--- config.mk ---
export PLATFORM = ihp-sg13g2
export DESIGN_NAME = sdram_refresh_scheduler
export DESIGN_NICKNAME = d
export VERILOG_FILES = /design/src/rtl/sdram_refresh_scheduler_pkg.sv /design/src/rtl/sdram_refresh_scheduler_timer.sv /design/src/rtl/sdram_refresh_scheduler.sv
export SDC_FILE = /design/constraint.sdc
export NUM_CORES = 1
export LEC_CHECK = 0
export ABC_CLOCK_PERIOD_IN_PS = 1400
export BUFFER_PORTS_ARGS = -buffer_cell sg13g2_buf_4
export CAP_MARGIN = 20
export CORE_AREA = 25 25 88 91
export DETAILED_ROUTE_END_ITERATION = 8
export DIE_AREA = 0 0 113 116
export PLACE_DENSITY_LB_ADDON = 0.25
export SLEW_MARGIN = 20
export SYNTH_ARGS = -nofsm -noshare
export SYNTH_HDL_FRONTEND = slang
export SYNTH_SLANG_ARGS = --single-unit
--- constraint.sdc ---
create_clock -name clock -period 1.4 [get_ports clock]
set_input_delay 0.14 -clock clock [delete_from_list [all_inputs] [get_ports clock]]
set_output_delay 0.14 -clock clock [all_outputs]
set_load 0.02 [all_outputs]
--- src/rtl/sdram_refresh_scheduler_pkg.sv ---
// Shared SDRAM timing package.
// Holds the default refresh timing constants used by the controller, the
// init sequencer and the refresh scheduler, plus the pending-counter
// update encoding used inside the scheduler.
package sdram_refresh_scheduler_pkg;

   // 7.8 us at 100 MHz between AUTO REFRESH credits
   localparam int SDRAM_REFRESH_CYCLES       = 780;
   // JEDEC allows up to 8 refreshes to be postponed
   localparam int SDRAM_MAX_PENDING_REFRESH  = 8;
   // Escalate before the postponement budget is exhausted
   localparam int SDRAM_URGENT_THRESHOLD     = 6;

   // Net effect of one edge on the pending counter (before saturation)
   typedef enum logic [1:0] {
      PEND_HOLD = 2'd0,
      PEND_INC  = 2'd1,
      PEND_DEC  = 2'd2
   } pend_op_e;

endpackage

--- src/rtl/sdram_refresh_scheduler_timer.sv ---
// refresh_interval_timer: reloadable down-counter that produces one
// terminal-count tick every REFRESH_CYCLES enabled clocks.
// Ports:
//   clock   - rising-edge clock
//   reset   - synchronous, active-high; loads REFRESH_CYCLES-1
//   enable  - count when high; reload (no tick) when low
//   tick    - high during the cycle whose edge sees the count at 0
module refresh_interval_timer #(
   parameter int REFRESH_CYCLES = 780
) (
   input  logic clock,
   input  logic reset,
   input  logic enable,
   output logic tick
);

   localparam int              W      = $clog2(REFRESH_CYCLES);
   localparam logic [W-1:0]    RELOAD = W'(REFRESH_CYCLES - 1);

   logic [W-1:0] count;

   // Tick is combinational so the pending counter consumes it on the same
   // edge the timer reloads; this keeps credits exactly REFRESH_CYCLES apart.
   assign tick = enable && (count == '0);

   always_ff @(posedge clock) begin
      if (reset || !enable)
         count <= RELOAD;
      else if (count == '0)
         count <= RELOAD;
      else
         count <= count - 1'b1;
   end

endmodule

--- src/rtl/sdram_refresh_scheduler.sv ---
// sdram_refresh_scheduler: tracks owed SDRAM auto-refreshes.
// A timer credits one refresh every REFRESH_CYCLES enabled clocks; the
// controller retires them with refresh_ack pulses. The owed count saturates
// at both ends; losing a credit at saturation sets a sticky overflow flag.
// Ports:
//   clock          - rising-edge clock
//   reset          - synchronous, active-high
//   enable         - init done; low clears pending and halts the timer
//   refresh_ack    - one pulse per AUTO REFRESH issued (counts per cycle)
//   refresh_req    - level: at least one refresh owed
//   refresh_urgent - owed count >= URGENT_THRESHOLD
//   pending        - owed-refresh count
//   overflow       - sticky, cleared only by reset
module sdram_refresh_scheduler
   import sdram_refresh_scheduler_pkg::*;
#(
   parameter int REFRESH_CYCLES   = SDRAM_REFRESH_CYCLES,
   parameter int MAX_PENDING      = SDRAM_MAX_PENDING_REFRESH,
   parameter int URGENT_THRESHOLD = SDRAM_URGENT_THRESHOLD
) (
   input  logic                               clock,
   input  logic                               reset,
   input  logic                               enable,
   input  logic                               refresh_ack,
   output logic                               refresh_req,
   output logic                               refresh_urgent,
   output logic [$clog2(MAX_PENDING+1)-1:0]   pending,
   output logic                               overflow
);

   localparam int           PW      = $clog2(MAX_PENDING + 1);
   localparam logic [PW-1:0] PEND_MAX = PW'(MAX_PENDING);
   localparam logic [PW-1:0] PEND_URG = PW'(URGENT_THRESHOLD);

   logic     tick;
   pend_op_e op;

   refresh_interval_timer #(
      .REFRESH_CYCLES (REFRESH_CYCLES)
   ) u_timer (
      .clock  (clock),
      .reset  (reset),
      .enable (enable),
      .tick   (tick)
   );

   // A credit and an ack on the same edge cancel, even at either limit,
   // so neither saturation nor overflow can trigger in that case.
   always_comb begin
      op = PEND_HOLD;
      if (tick && !refresh_ack)
         op = PEND_INC;
      else if (!tick && refresh_ack)
         op = PEND_DEC;
   end

   always_ff @(posedge clock) begin
      if (reset) begin
         pending  <= '0;
         overflow <= 1'b0;
      end else if (!enable) begin
         pending  <= '0;
      end else begin
         case (op)
            PEND_INC: begin
               if (pending == PEND_MAX)
                  overflow <= 1'b1;
               else
                  pending  <= pending + 1'b1;
            end
            PEND_DEC: begin
               // Stray ack with nothing owed is harmless; just ignore it
               if (pending != '0)
                  pending <= pending - 1'b1;
            end
            default: ;
         endcase
      end
   end

   assign refresh_req    = (pending != '0);
   assign refresh_urgent = (pending >= PEND_URG);

endmodule

==> metrics, run 1 <==
run status complete, no violations; Cell Area, Synth 1460 sq um; gpl congestion 0.509; FP Rows 17; port bufs 10; vias per cell 5.28; TritonCTS clock tree built; first-pass GRT wire length 3980 um; total negative slack 0 ns; final WL 2280 um; DR pass1 iterations 3; Clock transition at path regs 0.05 ns; H-tree depth 2; n_taps 0; R2R Setup Slk 0.11 ns; RSZ-0062 raised after global routing false; PD cells 416 nW/um^2; unique cell type count in the Yosys netlist 28; reg2reg end pending[2]; Worst Setup SP u_timer.count[0]; fin nets 130; # resized after CTS 0; Synth Flop Type dfrbpq_1; min cycle time layout 1.29 ns; MaxCap Viol Count 0; VDD IR max 3.41 mV; ANT nets after route 0; cts hold-fix bufs 0; Yosys reg bits 15; vias in the first global route approximately 700; Clock Sinks 15; Area Growth Syn to Fin 24.4%; Worst-Margin Slew between 0.2 and 0.25 ns; HPWL Detailed between 1500 and 2000 um; clk buf depth 2; crit path to pending[2]; largest net degree at the start of global routing 9; antenna violations before repair 0; placed inst area 1740 sq um; Fmax 775 MHz; Ports 11; skew final 0.0105 ns; ANT cells 0; Yosys Warn Count 1; Total Power 758 uW; 1st-iter DRT viols 51; Synth Instances 88; Final Max Tran Viols 0; DRC Markers 0; reg-to-reg startpoint u_timer.count[0]; Worst-Skew Late Latency 0.19 ns; die span in y 116 um; Root Driver buf_2; chip width 113 um; critical path peak fanout 5; overall routing resource usage between 2 and 3%; Rel. slew slack 91.0%; # fillers 247; crit path kind flip-flop to flip-flop; syn avg cell area 16.6 sq um; Startpoint Class flip-flop; initial cell density of the core 36.5%; Hold Path Class input pin to flip-flop; vias 660; Final Hold Viols 0; Final period util 92.1%; max-fanout violation count 0; Pleak 144 nW; Worst setup EP type flip-flop; CP required 1.44 ns; FF-to-FF path depth 6; Final Instance Area 1820 sq um; CTS Buf Count 5; layout cell share with drive strength beyond 1 16.8%; sequential share of the synthesized area between 50% and 60%; final setup vio count 0; WL/cell 18.2 um; global route overflow 0; CP arrival approximately 1.3 ns; Die Area 13,100 sq um; core area 4010 sq um
==> cell families after synthesis <==
group,Yosys count,synth area share (%)
other,1,0.496
and+or+nand+nor,47,31.5
xor gates and xnor gates,6,5.95
DFF,15,50.2
AOI/OAI and AO/OA,15,10.2
buffers and inverters,4,1.73
==> synthesized netlist by cell type (3+ instances only) <==
| master | count | area (sq um) |
|---|---|---|
| o21ai_1 | 5 | 45.4 |
| nor3_1 | 5 | 45.4 |
| nor2b_1 | 4 | 36.3 |
| nand2_1 | 7 | 50.8 |
| and2_1 | 3 | 27.2 |
| nand2b_1 | 4 | 36.3 |
| xor2_1 | 5 | 72.6 |
| a21oi_1 | 7 | 63.5 |
| nand3_1 | 7 | 63.5 |
| nor2_1 | 5 | 36.3 |
| dfrbpq_1 | 15 | 735 |
==> cell usage in the layout, fill, tap and decap left out, drive strengths merged <==
cell type  netlist  layout
a21o             2       2
a21oi            7       7
a221oi           1       1
and2             3       3
and3             1       1
and4             1       1
buf              1      23
dfrbpq          15      15
inv              3       4
nand2            7       7
nand2b           4       4
nand3            7       7
nand3b           1       1
nand4            1       1
nor2             5       5
nor2b            4       4
nor3             5       5
nor4             3       3
o21ai            5       5
or2              2       2
or3              2       2
or4              1       1
tiehi            1      15
xnor2            1       1
xor2             5       5
==> report_power, final <==
group / internal [mW] / switching (mW) / total [mW]
logic: 0.00999 / 0.0142 / 0.0242
clock network: 0.0726 / 0.0968 / 0.169
registers: 0.562 / 0.00227 / 0.564
total: 0.644 / 0.113 / 0.758
==> timing repair <==
action,in CTS,in global routing
endpoints found under the setup margin,0,11
setup buffers,0,3
hold endpoints to repair,0,0
==> sequential cells by signal (all words and copies together), names as in the netlist <==
register,count
overflow,1
pending,4
u_timer.count,10
==> critical path, stage by stage (launching register included) <==
cell      delay (ns)
dfrbpq_1        0.23
nor4_2          0.25
nand3_1         0.15
buf_4           0.11
nor4_2          0.15
a221oi_1        0.14
a21oi_1         0.12
==> metrics by stage <==
step	hold WS, ns	utilization [%]	setup slack, ns	instances
after detailed placement	0.274	43.4	0.0695	116
after global routing	0.0488	45.4	0.0179	125
after CTS	0.0648	44.7	0.0471	122
final	0.0713	45.4	0.110	125
after global placement	0.272	43.4	0.159	116
after floorplan	0.193	-	0.236	102
==> worst min path at each step <==
stage	startpoint	end	slack (ns)	cells after the start
final	reset	overflow	0.07	2
after CTS	reset	overflow	0.06	2
after detailed placement	reset	overflow	0.27	2
after floorplan	reset	overflow	0.19	1
after global placement	reset	overflow	0.27	2
after global routing	reset	overflow	0.05	2
==> metal layers <==
metal	vias to the layer above	routed length, um	track usage (%)
Metal5	-	0	0
Metal4	0	11	0
Metal3	4	993	4.42
Metal2	277	1270	7.21
Metal1	379	-	-
==> final cells by class <==
type	instances	area, sq um	share of cell area [%]
clock buffer	5	45.4	2.49
clock inverter	1	5.44	0.299
inverter	3	18.1	0.996
multi-input combinational	68	697	38.2
sequential	15	735	40.3
tie	15	109	5.98
timing repair buffer	18	212	11.7
No activity file was read; power rests on OpenSTA's default activity.
==> run 2, diff against run 1 <==
--- a/config.mk
+++ b/config.mk
@@ -6,4 +6,5 @@
 export NUM_CORES = 1
 export LEC_CHECK = 0
+export ABC_AREA = 1
 export ABC_CLOCK_PERIOD_IN_PS = 1400
 export BUFFER_PORTS_ARGS = -buffer_cell sg13g2_buf_4
==> constraint.sdc (replaced) <==
create_clock -name clock -period 1.4 [get_ports clock]
set_input_delay 0.28 -clock clock [delete_from_list [all_inputs] [get_ports clock]]
set_output_delay 0.28 -clock clock [all_outputs]
set_load 0.02 [all_outputs]
==> run 2 against run 1 <==
Net effect:
- final cell count rose by 0.80%
- sequential share of layout area rose by 2.4 points
- first-iteration DRC count fell by 41%
- clock power barely moved
- count of clock-buffer cells in the layout did not move
- via count fell by 9.4%
- worst setup slack got worse by 0.039 ns
- power barely moved
- die area did not move
- combinational power rose by 10%
- final area fell by 5.1%
- worst hold slack improved by 0.15 ns
- largest cell class unchanged
- largest power group unchanged
==> metrics, run 2 <==
CP arrival 1.41 ns; HPWL Detailed 1650 um; H-tree depth 2; placed cell count 117; Ports 11; WL/cell 16.8 um; Clock transition at path regs 0.05 ns; fin nets 131; Min-Delay Endpoint overflow; Worst path max stage delay about 0.19 ns; clk buf depth 2; vias per cell around 4.7; VDD IR max around 2.1 mV; crit path kind flip-flop to flip-flop; Yosys reg bits 15; max-fanout violation count 0; Final Hold Viols 0; CP required 1.48 ns; die span in y 116 um; slowest cell on the critical path dfrbpq_2; final WL 2110 um; Worst setup EP type flip-flop; overall routing resource usage 2.43%; Yosys Warn Count 1; Yosys top cell area share 52.9%; Final period util 95.0%; Startpoint Class flip-flop; largest cells by area after synthesis dfrbpq_1 53%, a21oi_1 8.5%, inv_1 5.9%; Root Driver buf_2; DRC Markers 0; Worst-Margin Slew 0.207 ns; skew final 0.00756 ns; crit path cell chain nor2_2, nand4_1, nor4_2, nand4_1, inv_1, nand3_1, a21oi_2, nand3_1, nand2_1, nor2_1; critical path peak fanout 3; 1st-iter DRT viols 30; CTS Buf Count 5; cts hold-fix bufs 0; hold-critical path depth 2; global route overflow 0; Place WS 0.0432 ns; run status complete, no violations; max reg flops 10; vias in the first global route 564; reg-to-reg startpoint u_timer.count[0]; # fillers 248; Fmax 752 MHz; syn avg cell area 15.3 sq um; fin cells ~130; Cell Area, Synth around 1400 sq um; Hold Path Class input pin to flip-flop; min cycle time layout approximately 1.3 ns; most common cell after layout, fill and taps aside inv_1; largest net degree at the start of global routing 9; PD cells 438 nW/um^2; vias 598; Final Instance Area 1730 sq um; Area Growth Syn to Fin 24.4%; FP Rows 17; port bufs 10; ANT nets after route 0; DR pass1 iterations 4; area leader, netlist dfrbpq_1; smallest setup slack after layout between 0.07 and 0.08 ns; ANT cells 0; RSZ-0062 raised after global routing true; antenna violations before repair 0; Rel. slew slack 91.7%; biggest regs u_timer.count: 10 flops, pending: 4 flops, overflow: 1 flops; final setup vio count 0; Synth Instances 91; Final Max Tran Viols 0; sequential share of the synthesized area 52.9%; gpl congestion 0.459; HP Start reset; chip width 113 um; Synth Flop Type dfrbpq_1; Clock Sinks 15; initial cell density of the core 34.7%; MaxCap Viol Count 0; Pleak 150 nW; Die Area 13,100 sq um; final hold slack ~0.22 ns; top cells by count, synth 15 x dfrbpq_1, 15 x inv_1, 13 x a21oi_1; placed inst area 1650 sq um; n_taps 0; core area 4010 sq um; FF-to-FF path depth 10; reg2reg end pending[3]; R2R Setup Slk between 0.07 and 0.08 ns; Biggest register u_timer.count; unique cell type count in the Yosys netlist 20; Worst-Skew Late Latency 0.19 ns; Final Util between 40 and 50%; TritonCTS clock tree built; total negative slack 0 ns; most frequent cells in the layout 16 x inv_1, 15 x tiehi, 13 x a21oi_1, 13 x dfrbpq_1, 11 x nand2_1; layout cell share with drive strength beyond 1 19.0%; Total Power about 760 uW; first-pass GRT wire length roughly 3300 um
-- run 2: changes by cell type in the layout (fill, tap and decap cells not counted), moves of 4 or more --
cell,previous run,this run
xor2_1,5,0
inv_1,3,16
nor3_1,5,1
a21oi_1,7,13
nand2_1,7,11
-- run 2: how the worst max path moves through the flow --
stage                          start          to  slack (ns)  cells past startpoint
floorplan           u_timer.count[0]  pending[3]        0.11                     10
global placement    u_timer.count[1]  pending[3]        0.05                     10
finish              u_timer.count[0]  pending[3]        0.07                     10
detailed placement  u_timer.count[1]  pending[3]        0.04                     10
CTS                 u_timer.count[1]  pending[2]        0.03                     10
global route        u_timer.count[0]  pending[3]       -0.10                     10
-- run 2: worst max-delay path: cells and delay by family, from the launching register on --
family | cells | cell delay, ns
and+or+nand+nor | 8 | 0.84
DFF | 1 | 0.19
AOI/OAI and AO/OA | 1 | 0.11
buffers and inverters | 1 | 0.08
-- run 2: what timing repair did --
item / CTS / global route
resized for setup: 0 / 3
setup buffers: 0 / 3
endpoints found under the setup margin: 0 / 6
-- run 2: kinds of logic after synthesis --
kind of cell    share of synthesized area [%]
simple gates                             21.4
xor+xnor                                 3.13
flops                                    52.9
buf+inv                                  6.40
other cells                             0.522
compound gates                           15.7
-- run 2: per-layer routing --
layer | part of all wire [%] | wire (um) | track usage, % | vias up
Metal1 | - | - | - | 364
Metal4 | 0.095 | 2 | 0 | 0
Metal3 | 41 | 868 | 3.86 | 2
Metal5 | 0 | 0 | 0 | -
Metal2 | 59 | 1240 | 6.05 | 232
-- run 2: layout make-up --
cell class                 instances  area, sq um  share of cell area [%]
sequential                        15          738                    42.7
multi-input combinational         59          559                    32.3
timing repair buffer              16          191                    11.0
tie                               15          109                    6.30
inverter                          15         81.6                    4.72
clock buffer                       5         45.4                    2.62
clock inverter                     1         5.44                   0.315
-- run 2: power by group --
| part | internal (mW) | switching (mW) |
|---|---|---|
| Clock | 0.0726 | 0.0941 |
| Combinational | 0.0110 | 0.0157 |
| Sequential | 0.563 | 0.00104 |
==> run 3, diff against run 2 <==
- REMOVE_ABC_BUFFERS: default -> 1
==> run 3 against run 2 <==
Net effect:
- the run now ends with setup timing unresolved
- sequential power is essentially flat
- global-route usage is 0.13 points higher
- non-clock buffer count up 7
- worst hold slack better by 0.00078 ns
- sequential share of layout area shrank 2.2 points
- highest routed layer unchanged
==> metrics, run 3 (same netlist as run 2, synthesis figures left out) <==
Worst path max stage delay 0.20 ns; total negative slack -0.0869 ns; delay-heaviest family, CP simple AND/OR/NAND/NOR gates; Seq pwr share 74.0%; Final Instance Area approximately 1800 sq um; final hold slack approximately 0.22 ns; CP most frequent cell nand4_1; WL/cell 17.5 um; min cycle time layout 1.43 ns; Final Hold Viols 0; clk buf depth 2; run status finished with violations; vias per cell 4.98; Worst-Margin Slew about 0.23 ns; CP arrival roughly 1.5 ns; Clk network pwr share 21.9%; biggest regs u_timer.count: 10 flops, pending: 4 flops, overflow: 1 flops; first-pass GRT wire length 3470 um; Final Util 45.6%; largest net degree at the start of global routing 9; overall routing resource usage 2.55%; H-tree depth 2; DR pass1 iterations 2; 1st-iter DRT viols 34; Worst setup EP type flip-flop; vias in the first global route 608; Die Area 13,100 sq um; global route overflow 0; switching pwr about 110 uW; max-fanout violation count 0; most frequent cells in the layout 15 x inv_1, 15 x tiehi, 12 x dfrbpq_1; MaxCap Viol Count 0; Fmax 702 MHz; final WL 2330 um; Place WS 0.00614 ns; chip width between 100 and 150 um; DRC Markers 0; skew final roughly 0.009 ns; HPWL Detailed 1670 um; VDD IR max 6.58 mV; Root Driver buf_2; max reg flops 10; smallest setup slack after layout -0.0253 ns; Final Max Tran Viols 0; Startpoint Class flip-flop; CTS Buf Count 5; port bufs 10; initial cell density of the core roughly a third; ANT cells 0; fin nets ~140; Ports 11; placed inst area between 1500 and 2000 sq um; switching portion of total power 14.9%; failing checks setup timing; Rel. slew slack between 90% and 100%; TritonCTS clock tree built; critical path peak fanout 6; crit path cell chain nor2_2, nand4_1, nor4_2, nand4_1, inv_1, nand3_1, nand2_2, o21ai_1, a21oi_1; FP Rows 17; slowest cell on the critical path dfrbpq_2; ANT nets after route 0; gpl congestion ~0.47; die span in y 116 um; Pint 650 uW; core area 4010 sq um; Area Growth Syn to Fin 31.6%; final setup vio count 4; Biggest register u_timer.count; Pleak approximately 140 nW; cts hold-fix bufs 0; Final period util 102%; PD cells 418 nW/um^2; # fillers 251; worst path bufs/invs 1; n_taps 0; Clock transition at path regs ~0.050 ns; layout cell share with drive strength beyond 1 25.6%; antenna violations before repair 0; Clock Sinks 15; vias 663; combinational power share 4.1%; CP required about 1.5 ns; RSZ-0062 raised after global routing true; Hold Path Class input pin to flip-flop; crit path kind flip-flop to flip-flop; Worst-Skew Late Latency 0.18 ns
run 3: cell types whose count changed in the layout (fill, tap and decap cells not counted), sizes merged:
cell / previous run / this run
buf: 21 / 28
run 3: per-stage QoR:
| step | cells | total power, mW |
|---|---|---|
| 2_1_floorplan | 104 | 0.586 |
| 6_report | 133 | 0.764 |
| 4_1_cts | 123 | 0.763 |
| 3_5_place_dp | 117 | 0.595 |
| 3_3_place_gp | 117 | 0.595 |
| 5_1_grt | 133 | 0.793 |
run 3: layer usage:
layer | global-route usage [%] | vias up | routed length (um) | part of all wire, %
Metal5 | 0 | - | 0 | 0
Metal4 | 0 | 0 | 15 | 0.64
Metal3 | 3.95 | 6 | 912 | 39
Metal2 | 6.50 | 280 | 1400 | 60
Metal1 | - | 377 | - | -
run 3: repair_timing:
item                       CTS  global route
setup endpoints to repair    0            12
resized for setup            0            13
setup buffers                0            10
run 3: worst paths after layout:
check                        start          to  slack (ns)  depth (start not counted)
setup reg to reg  u_timer.count[0]  pending[1]       -0.03                          9
hold reg to reg           overflow    overflow        0.30                          2
setup / recovery  u_timer.count[0]  pending[1]       -0.03                          9
hold / removal               reset    overflow        0.22                          2
run 3: cell type report:
| type | count | area, sq um | share of cell area, % |
|---|---|---|---|
| flip-flops and latches | 15 | 740 | 40.5 |
| inverters | 15 | 83.5 | 4.56 |
| multi-input cells | 59 | 586 | 32.0 |
| clock buffers | 5 | 45.4 | 2.48 |
| repair buffers | 23 | 259 | 14.2 |
| tie cells | 15 | 109 | 5.95 |
| clock inverters | 1 | 5.44 | 0.298 |
run 3: worst register-to-register path: stages (launching register included):
cell	delay, ns
dfrbpq_2	0.20
nor2_2	0.08
nand4_1	0.17
nor4_2	0.18
nand4_1	0.19
inv_1	0.08
nand3_1	0.15
nand2_2	0.11
o21ai_1	0.09
a21oi_1	0.06
run 3: power groups by stage:
stage | clock network, mW | registers (mW) | logic [mW]
floorplan | 0 | 0.571 | 0.0152
global placement | 0 | 0.571 | 0.0233
detailed placement | 0 | 0.571 | 0.0235
CTS | 0.176 | 0.563 | 0.0236
global route | 0.195 | 0.564 | 0.0349
finish | 0.168 | 0.565 | 0.0313
